## config.mk

```make
export PLATFORM = asap7
export DESIGN_NAME = cascade_in
export DESIGN_NICKNAME = d
export VERILOG_FILES = /design/src/rtl/cascade_in.sv
export SDC_FILE = /design/constraint.sdc
export NUM_CORES = 1
export LEC_CHECK = 0
export BUFFER_PORTS_ARGS = -buffer_cell BUFx2_ASAP7_75t_R
export CAP_MARGIN = 20
export CORE_ASPECT_RATIO = 1.1
export CORE_MARGIN = 1.2
export CORE_UTILIZATION = 28
export CORNER = TC
export CTS_CLUSTER_SIZE = 8
export DETAILED_ROUTE_END_ITERATION = 12
export PLACE_DENSITY = 0.87
export SYNTH_ARGS = -nofsm -noshare
export SYNTH_HDL_FRONTEND = slang
export SYNTH_SLANG_ARGS = --single-unit
```

## constraint.sdc

```tcl
# times in ps, capacitances in fF
create_clock -name clk -period 590 [get_ports clk]
set_input_delay 59 -clock clk [delete_from_list [all_inputs] [get_ports clk]]
set_output_delay 59 -clock clk [all_outputs]
set_load 10 [all_outputs]
```

## src/rtl/cascade_in.sv

```systemverilog
// rtl/cascade_in.sv - DSP slice cascade input stage: Z-mux PCIN operands and ALU carry-in select
module cascade_in (
    input  logic               clk,
    input  logic               rst,
    input  logic               CECARRYIN,
    input  logic               CECTRL,
    input  logic               CEM,
    input  logic               CARRYINREG,
    input  logic               CARRYINSELREG,
    input  logic               MREG,
    input  logic               CARRYIN,
    input  logic [2:0]         CARRYINSEL,
    input  logic               CARRYCASCIN,
    input  logic signed [47:0] PCIN,
    input  logic signed [47:0] P,
    input  logic               CARRYCASCOUT,
    input  logic               A24,
    input  logic               B17,
    output logic signed [47:0] PCIN_Z,
    output logic signed [47:0] PCIN_SHR17,
    output logic               CIN,
    output logic [2:0]         CARRYINSEL_Q
);

    logic       r_carryin;
    logic [2:0] r_sel;
    logic       r_rnd;

    logic       w_carryin_q;
    logic [2:0] w_sel_q;
    logic       w_rnd_d;
    logic       w_rnd_q;

    // Rounding term for the multiplier: set when the A and B operand signs agree
    assign w_rnd_d = ~(A24 ^ B17);

    // Optional pipeline registers; each loads under its own enable and clears asynchronously
    always_ff @(posedge clk or posedge rst) begin
        if (rst) begin
            r_carryin <= 1'b0;
            r_sel     <= 3'b000;
            r_rnd     <= 1'b0;
        end else begin
            if (CECARRYIN) r_carryin <= CARRYIN;
            if (CECTRL)    r_sel     <= CARRYINSEL;
            if (CEM)       r_rnd     <= w_rnd_d;
        end
    end

    // Static register-use pins choose stored value or live input; bypass paths ignore rst
    assign w_carryin_q  = CARRYINREG    ? r_carryin : CARRYIN;
    assign w_sel_q      = CARRYINSELREG ? r_sel     : CARRYINSEL;
    assign w_rnd_q      = MREG          ? r_rnd     : w_rnd_d;
    assign CARRYINSEL_Q = w_sel_q;

    // Cascade operands are never registered here; upstream owns their timing
    assign PCIN_Z     = PCIN;
    assign PCIN_SHR17 = {{17{PCIN[47]}}, PCIN[47:17]};

    // Carry-in source decode; feedback sources (P, PCIN, cascades) are always live
    always_comb begin
        CIN = 1'b0;
        case (w_sel_q)
            3'b000: CIN = w_carryin_q;
            3'b001: CIN = ~PCIN[47];
            3'b010: CIN = CARRYCASCIN;
            3'b011: CIN = PCIN[47];
            3'b100: CIN = CARRYCASCOUT;
            3'b101: CIN = ~P[47];
            3'b110: CIN = w_rnd_q;
            3'b111: CIN = P[47];
            default: CIN = 1'b0;
        endcase
    end

endmodule

```

# Yosys cells after proc, flatten, opt, wreduce, memory -nomap -nowiden
# Index checks and enable logic that the tools add are counted.
# op_classes
n_div,0
muxes,4
addsub,0
shift,0
multipliers,0
n_eq_ne,7
reduce_logical,1
n_bitwise,4
n_lt_le_gt_ge,0
# ops
cell,n
$eq A3 B3 Y1 const B,4
$pmux W1 S8,1
$eq A3 B2 Y1 const B,2
$eq A3 B1 Y1 const B,1
$logic_not A3 Y1,1
$mux W3,1
$not A1 Y1,3
$mux W1,2
$xor A1 B1 Y1,1
# word_totals
mem_count,0
input_bits,112
ff_bits,5
out_inout_bits,100
ram_bits,0
latchBits,0
rom_bits,0

# Depth between registers and ports, before layout
# Gate-level depths: netlist (run 1).
# logic_depth
word_depth,4
ltp_mapped,7
ltp_nobuf,6

# Worst setup path after synthesis (run 1)
# No wires, ideal clock.
# synth_timing
path_kind,input -> output
start,input port CARRYINSELREG
end,output port CIN
arrival_time_ps,262.4
path_stages,6
path_buffers,1
required_ps,531.0
setup_slack_ps,268.6
path_cell_list,BUFx6f > AND2x4 > NOR2x1 > OA211x2 > AO21x1 > OAI21x1
# synth_via
elab_chain_len,3
word_cells_on_any_way,10
# synth_lines
element,line,text
"start, declared",9,"input logic CARRYINSELREG,"
$mux W3 *,52,assign w_sel_q = CARRYINSELREG ? r_sel : CARRYINSEL;
named net CARRYINSEL_Q[0],22,output logic [2:0] CARRYINSEL_Q
$eq A3 B3 Y1 (tied with other cells),63,case (w_sel_q)
$pmux W1 S8 *,63,
"end, declared",21,"output logic CIN,"
# The timed path passes the listed nets; every way through them passes the cells marked *.

# Final worst setup path (run 1)
# layout_timing
start,register r_sel[0]
end,output port CIN
# layout_via
elab_chain_len,3
word_cells_on_any_way,10
# layout_lines
element,line,text
"start, declared",26,logic [2:0] r_sel;
"start signal, assigned",41,r_sel <= 3'b000;
"start signal, assigned",45,if (CECTRL) r_sel <= CARRYINSEL;
$mux W3 *,52,
$eq A3 B3 Y1 (tied with other cells),63,
$pmux W1 S8 *,63,
# Mark *: on every way between the ends. The rest lies on a longest branch, timed or not.

==> metrics, run 1 <==
setup TNS 0 ps; area of the multi-input gates roughly 3.3 um2; initial drt markers 9; fmax between 2000 and 3000 MHz; CTS sink cnt 5; Area contributors post-synth BUFx2, DFFASRHQNx1, NAND2x1; H-tree depth 1; vias in the first global route around 660; initial core utilization 29.6%; Inserted Diodes 0; outcome completed; CTS tree done; Die Y 9.45 um; most frequent cells in the layout BUFx2, NAND2x1, OA21x2; Pwr Total 45.7 uW; largest stage delay on the critical path 65 ps; Worst Max-Slew Pin Slew 59.8 ps; share of cells above drive strength 1 61.1%; register area share after synthesis 15.0%; DIE AREA about 83 um2; P&R area growth vs syn -18.8%; hold buffers post-CTS 0; crit share post-route 57.3%; WS Path Type register to output port; Die Width 8.81 um; Syn Inst Count 140; Routed Antenna Nets 0; gp weighted congestion 0.476; Tot GR Track Use 2.89%; Port Buffers 40; worst-path maximum fanout 4; Crit. End Element output port; min Tclk post-route 338 ps; synth unique cells 16; worst setup path start r_sel[0]; Synth top area share 55.9%; Worst path slowest cell DFFASRHQNx1; Cell Area, Synth 12.6 um2; PD cells 4460 mW/mm2; wirelength, routed about 200 um; pin count of the biggest net entering global routing 21; Total Nets Final just over 200; Synth Area per Inst 0.0903 um2; Clock transition at path regs 12 ps; fill count 214; First-pass DRT Iterations 2; Req. time, crit path between 500 and 600 ps; gr ovfl total 0; core area 42.6 um2; RSZ-0062 raised after global routing false; deepest clock path buffer count 2; max-cap violations 0; Reg area 1.90 um2; placed wire-length estimate 177 um; ordered cell list for the critical path AND2x4 -> OR3x1 -> OA211x2 -> AO21x1 -> OAI21x1 -> BUFx2; Pleak 0.00663 uW; post-CTS resize count 0; area leader, netlist BUFx2; Slew headroom 81.3%; Core Rows 25; Post-route DRC 0; crit path launch type register; Vias/cell ~5; Yosys warning count 1; Peak VDD IR 0.388 mV; via count roughly 700; worst hold path class input port to async pin; IO Pins between 200 and 250; critical path arrival 279 ps; commonest non-fill, non-tap cell in the layout BUFx2; #FFs+latches synth 5; Post-CTS Setup Inserts 0; first-pass GRT wire length 295 um; Setup-failing EPs final 0; FF-to-FF Start r_sel[0]; Pins Over Slew Limit 0; drt wl/cell 1.44 um; clock root buffer BUFx2; Hold Violations, Final 0; skew final 0 ps; Clock Latency Late Sink 35 ps; CTS Buf Count 3
-- synth_stat cells --
cell / number
BUFx2: 97
NAND2x1: 7
OA21x2: 6
DFFASRHQNx1: 5
OAI21x1: 5
INVx1: 4
AO21x1: 3
NOR2x1: 3
OA211x2: 2
OR3x1: 2
AND2x4: 1
AOI21x1: 1
BUFx6f: 1
NOR2x2: 1
TIEHIx1: 1
XNOR2x2: 1
-- path summary, 6_finish.rpt --
kind                              to  slack (ps)  cells past startpoint
max                              CIN         252                      6
min                         r_sel[0]          31                      2
max reg2reg                 r_sel[0]         470                      2
min reg2reg                r_carryin          68                      2
max in group asynchronous      r_rnd         548                      2
min in group clk               r_rnd          48                      2
-- where the power goes --
group          switching (uW)  internal (uW)  total [uW]
Sequential              0.802           9.54        10.3
Combinational            17.0           7.72        24.7
Clock                    3.95           6.77        10.7
-- stage by stage --
| stage | util, % | area (um2) | instances | hold slack [ps] | setup WS [ps] |
|---|---|---|---|---|---|
| detailed placement | 23.4 | 9.97 | 136 | 68.8 | 268 |
| finish | 24.1 | 10.3 | 140 | 30.8 | 252 |
| global placement | 23.4 | 9.97 | 136 | 67.6 | 268 |
| floorplan | - | 12.8 | 144 | 48.5 | 269 |
| CTS | 24.1 | 10.3 | 140 | 30.5 | 251 |
| global route | 24.1 | 10.3 | 140 | 30.1 | 242 |
-- sequential cells by signal, indices dropped and copies added (netlist names) --
name       cells
r_sel          3
r_carryin      1
r_rnd          1
-- routing by layer --
layer	GRT usage [%]	wire length, um	vias to the layer above
M4	1.82	30	93
M6	1.34	6	2
M2	5.06	68	266
M1	-	-	232
M3	3.80	60	65
M7	0	0	-
M5	3.27	36	40
-- cell families after synthesis --
family	synth area share (%)
and+or+nand+nor	10.6
xor gates and xnor gates	1.27
buffers and inverters	58.5
AOI/OAI and AO/OA	14.3
other	0.346
DFF	15.0
-- cell type report --
cell class,instances,area share (%)
multi-input combinational,32,32.2
timing repair buffer,40,28.4
sequential,5,18.5
tap,50,14.2
clock buffer,4,2.84
tie,5,2.13
inverter,4,1.70
-- worst max-delay path: cells and delay by family, from the launching register on --
| family | cells | cell delay (ps) |
|---|---|---|
| DFF | 1 | 65 |
| AOI/OAI and AO/OA | 3 | 74 |
| buffers and inverters | 1 | 38 |
| and+or+nand+nor | 2 | 64 |
Note: power is estimated with default switching activity, not from simulation.
==> run 2, diff against run 1 <==
--- a/config.mk
+++ b/config.mk
@@ -9,11 +9,11 @@
 export CAP_MARGIN = 20
 export CORE_ASPECT_RATIO = 1.1
 export CORE_MARGIN = 1.2
-export CORE_UTILIZATION = 28
+export CORE_UTILIZATION = 24
 export CORNER = TC
 export CTS_CLUSTER_SIZE = 8
 export DETAILED_ROUTE_END_ITERATION = 12
-export PLACE_DENSITY = 0.87
+export PLACE_DENSITY = 0.79
 export SYNTH_ARGS = -nofsm -noshare
 export SYNTH_HDL_FRONTEND = slang
 export SYNTH_SLANG_ARGS = --single-unit
==> constraint.sdc (replaced) <==
# times in ps, capacitances in fF
create_clock -name clk -period 308 [get_ports clk]
set_input_delay 30.8 -clock clk [delete_from_list [all_inputs] [get_ports clk]]
set_output_delay 30.8 -clock clk [all_outputs]
set_load 10 [all_outputs]
==> run 2 against run 1 <==
Net effect:
- sequential share of layout area down 0.44 points
- core utilization shrank 3.0 points
- combinational power is 96% higher
- critical path depth unchanged
- first-iteration DRC count fell by 44%
- non-clock buffer count is 1 higher
- critical path type unchanged
- critical endpoint unchanged
==> metrics, run 2 (same netlist as run 1, synthesis figures left out) <==
PD cells 8450 mW/mm2 (+90%); crit share post-route 96.7%; Hold Violations, Final 0 (unchanged); pin count of the biggest net entering global routing 21 (unchanged); RSZ-0062 raised after global routing false; outcome completed; CTS tree done; max reg flops 3 (unchanged); gp weighted congestion 0.473 (-0.69%); worst-path maximum fanout 4 (unchanged); DIE AREA 93.3 um2 (+12%); Vias/cell 4.81 (-3.4%); share of cells above drive strength 1 61.5% (+0.43 points); hold buffers post-CTS 0 (unchanged); drt wl/cell 1.40 um (-3.0%); setup TNS 0 ps (unchanged); first-pass GRT wire length 308 um (+4.4%); initial core utilization 25.3% (-4.4 points); Die Y 10.0 um (+6.0%); vias in the first global route 670 (+1.4%); Post-route DRC 0 (unchanged); Core Rows 27 (+8.0%); clock root buffer BUFx2; Pleak 0.00681 uW (+2.6%); Inserted Diodes 0 (unchanged); fmax 3360 MHz; R2R setup slack 172 ps (-298 ps); initial drt markers 5 (-4); Peak VDD IR 0.837 mV (+120%); Clock Latency Late Sink 35 ps (about the same); Port Buffers 40 (unchanged); Slew headroom 82.2% (+0.84 points); Clock transition at path regs 12 ps (about the same); max-cap violations 0 (unchanged); gr ovfl total 0 (unchanged); via count 698 (unchanged); Final WS setup 10.2 ps (-242 ps); commonest non-fill, non-tap cell in the layout BUFx2; WS Path Type register to output port; Crit. End Element output port; Tot GR Track Use 2.62% (-0.26 points); IO Pins 212 (unchanged); Req. time, crit path 277 ps (-254 ps); Routed Antenna Nets 0 (unchanged); Die Width 9.32 um (+5.8%); Total Nets Final 204 (+0.49%); P&R area growth vs syn -16.8%; Setup-failing EPs final 0 (unchanged); wirelength, routed 203 um (+0.50%); worst hold path class input port to async pin; Place WS 37.5 ps (-231 ps); Largest Register r_sel; H-tree depth 1 (unchanged); Pins Over Slew Limit 0 (unchanged); FF-to-FF Start r_sel[0]; Worst Max-Slew Pin Slew 57.1 ps (-2.68 ps); core area 50.0 um2 (+17%); CTS sink cnt 5 (unchanged); First-pass DRT Iterations 3 (+1); skew final 0 ps (unchanged); crit path launch type register; FF-to-FF End r_sel[0]; reg2reg path depth 3 (+1); top flop regs r_sel: 3 flops, r_carryin: 1 flops, r_rnd: 1 flops; most frequent cells in the layout BUFx2, NAND2x1, OA21x2; critical path arrival 267 ps (-12 ps); CTS Buf Count 3 (unchanged); min Tclk post-route 298 ps; placed wire-length estimate 183 um (+3.2%); deepest clock path buffer count 2 (unchanged)
==> run 2: changes by cell type in the layout (fill, tap and decap cells not counted) <==
cell    before  now
BUFx2       44   43
BUFx3        0    1
BUFx4f       0    1
==> run 2: worst max-delay path by stage <==
stage	start	end	slack, ps	depth (start not counted)
final	r_sel[0]	CIN	10	6
after floorplan	r_sel[0]	CIN	28	5
after global placement	r_sel[0]	CIN	37	6
after CTS	r_sel[0]	CIN	4	6
after detailed placement	r_sel[0]	CIN	37	6
after global routing	r_sel[0]	CIN	1	6
==> run 2: per-stage QoR <==
step                      util [%]  std cells  hold WS, ps  instance area [um2]  total power [uW]
after floorplan                  -        144         20.3                 12.8               135
after global routing          21.0        145         1.21                 10.5              92.4
final                         21.0        145         1.92                 10.5              88.8
after CTS                     20.8        144         2.05                 10.4              88.9
after detailed placement      20.2        140         40.2                 10.1              67.8
after global placement        20.2        140         39.7                 10.1              67.6
==> run 2: layout make-up <==
class                           count  area (um2)
Fill cell                         233        39.5
Tie cell                            5       0.219
Sequential cell                     5        1.90
Inverter                            4       0.175
Multi-Input combinational cell     32        3.31
Tap cell                           54        1.57
Clock buffer                        4       0.292
Timing Repair Buffer               41        3.05
==> run 2: worst max-delay path, cell delays in order (launching register included) <==
cell and delay [ps]:
DFFASRHQNx1 62, AND2x4 29, OR3x1 35, OA211x2 38, AO21x1 24, OAI21x1 13
BUFx4f 28
==> run 2: where the power goes <==
group | switching (uW) | internal, uW | total (uW)
registers | 1.47 | 18.3 | 19.8
logic | 32.8 | 15.7 | 48.5
clock network | 7.63 | 13.0 | 20.6
==> run 2: metal layers <==
metal	vias to the layer above	global-route usage, %	routed length, um
M5	27	2.18	31
M3	60	3.61	61
M6	0	0.769	3
M4	107	1.91	35
M1	234	-	-
M2	270	5.12	70
M7	-	0	0
==> run 2: repair_timing <==
action                                  4_1_cts  5_1_grt
setup buffers                                 0        1
gates resized for setup                       1        1
endpoints found under the setup margin        1        1
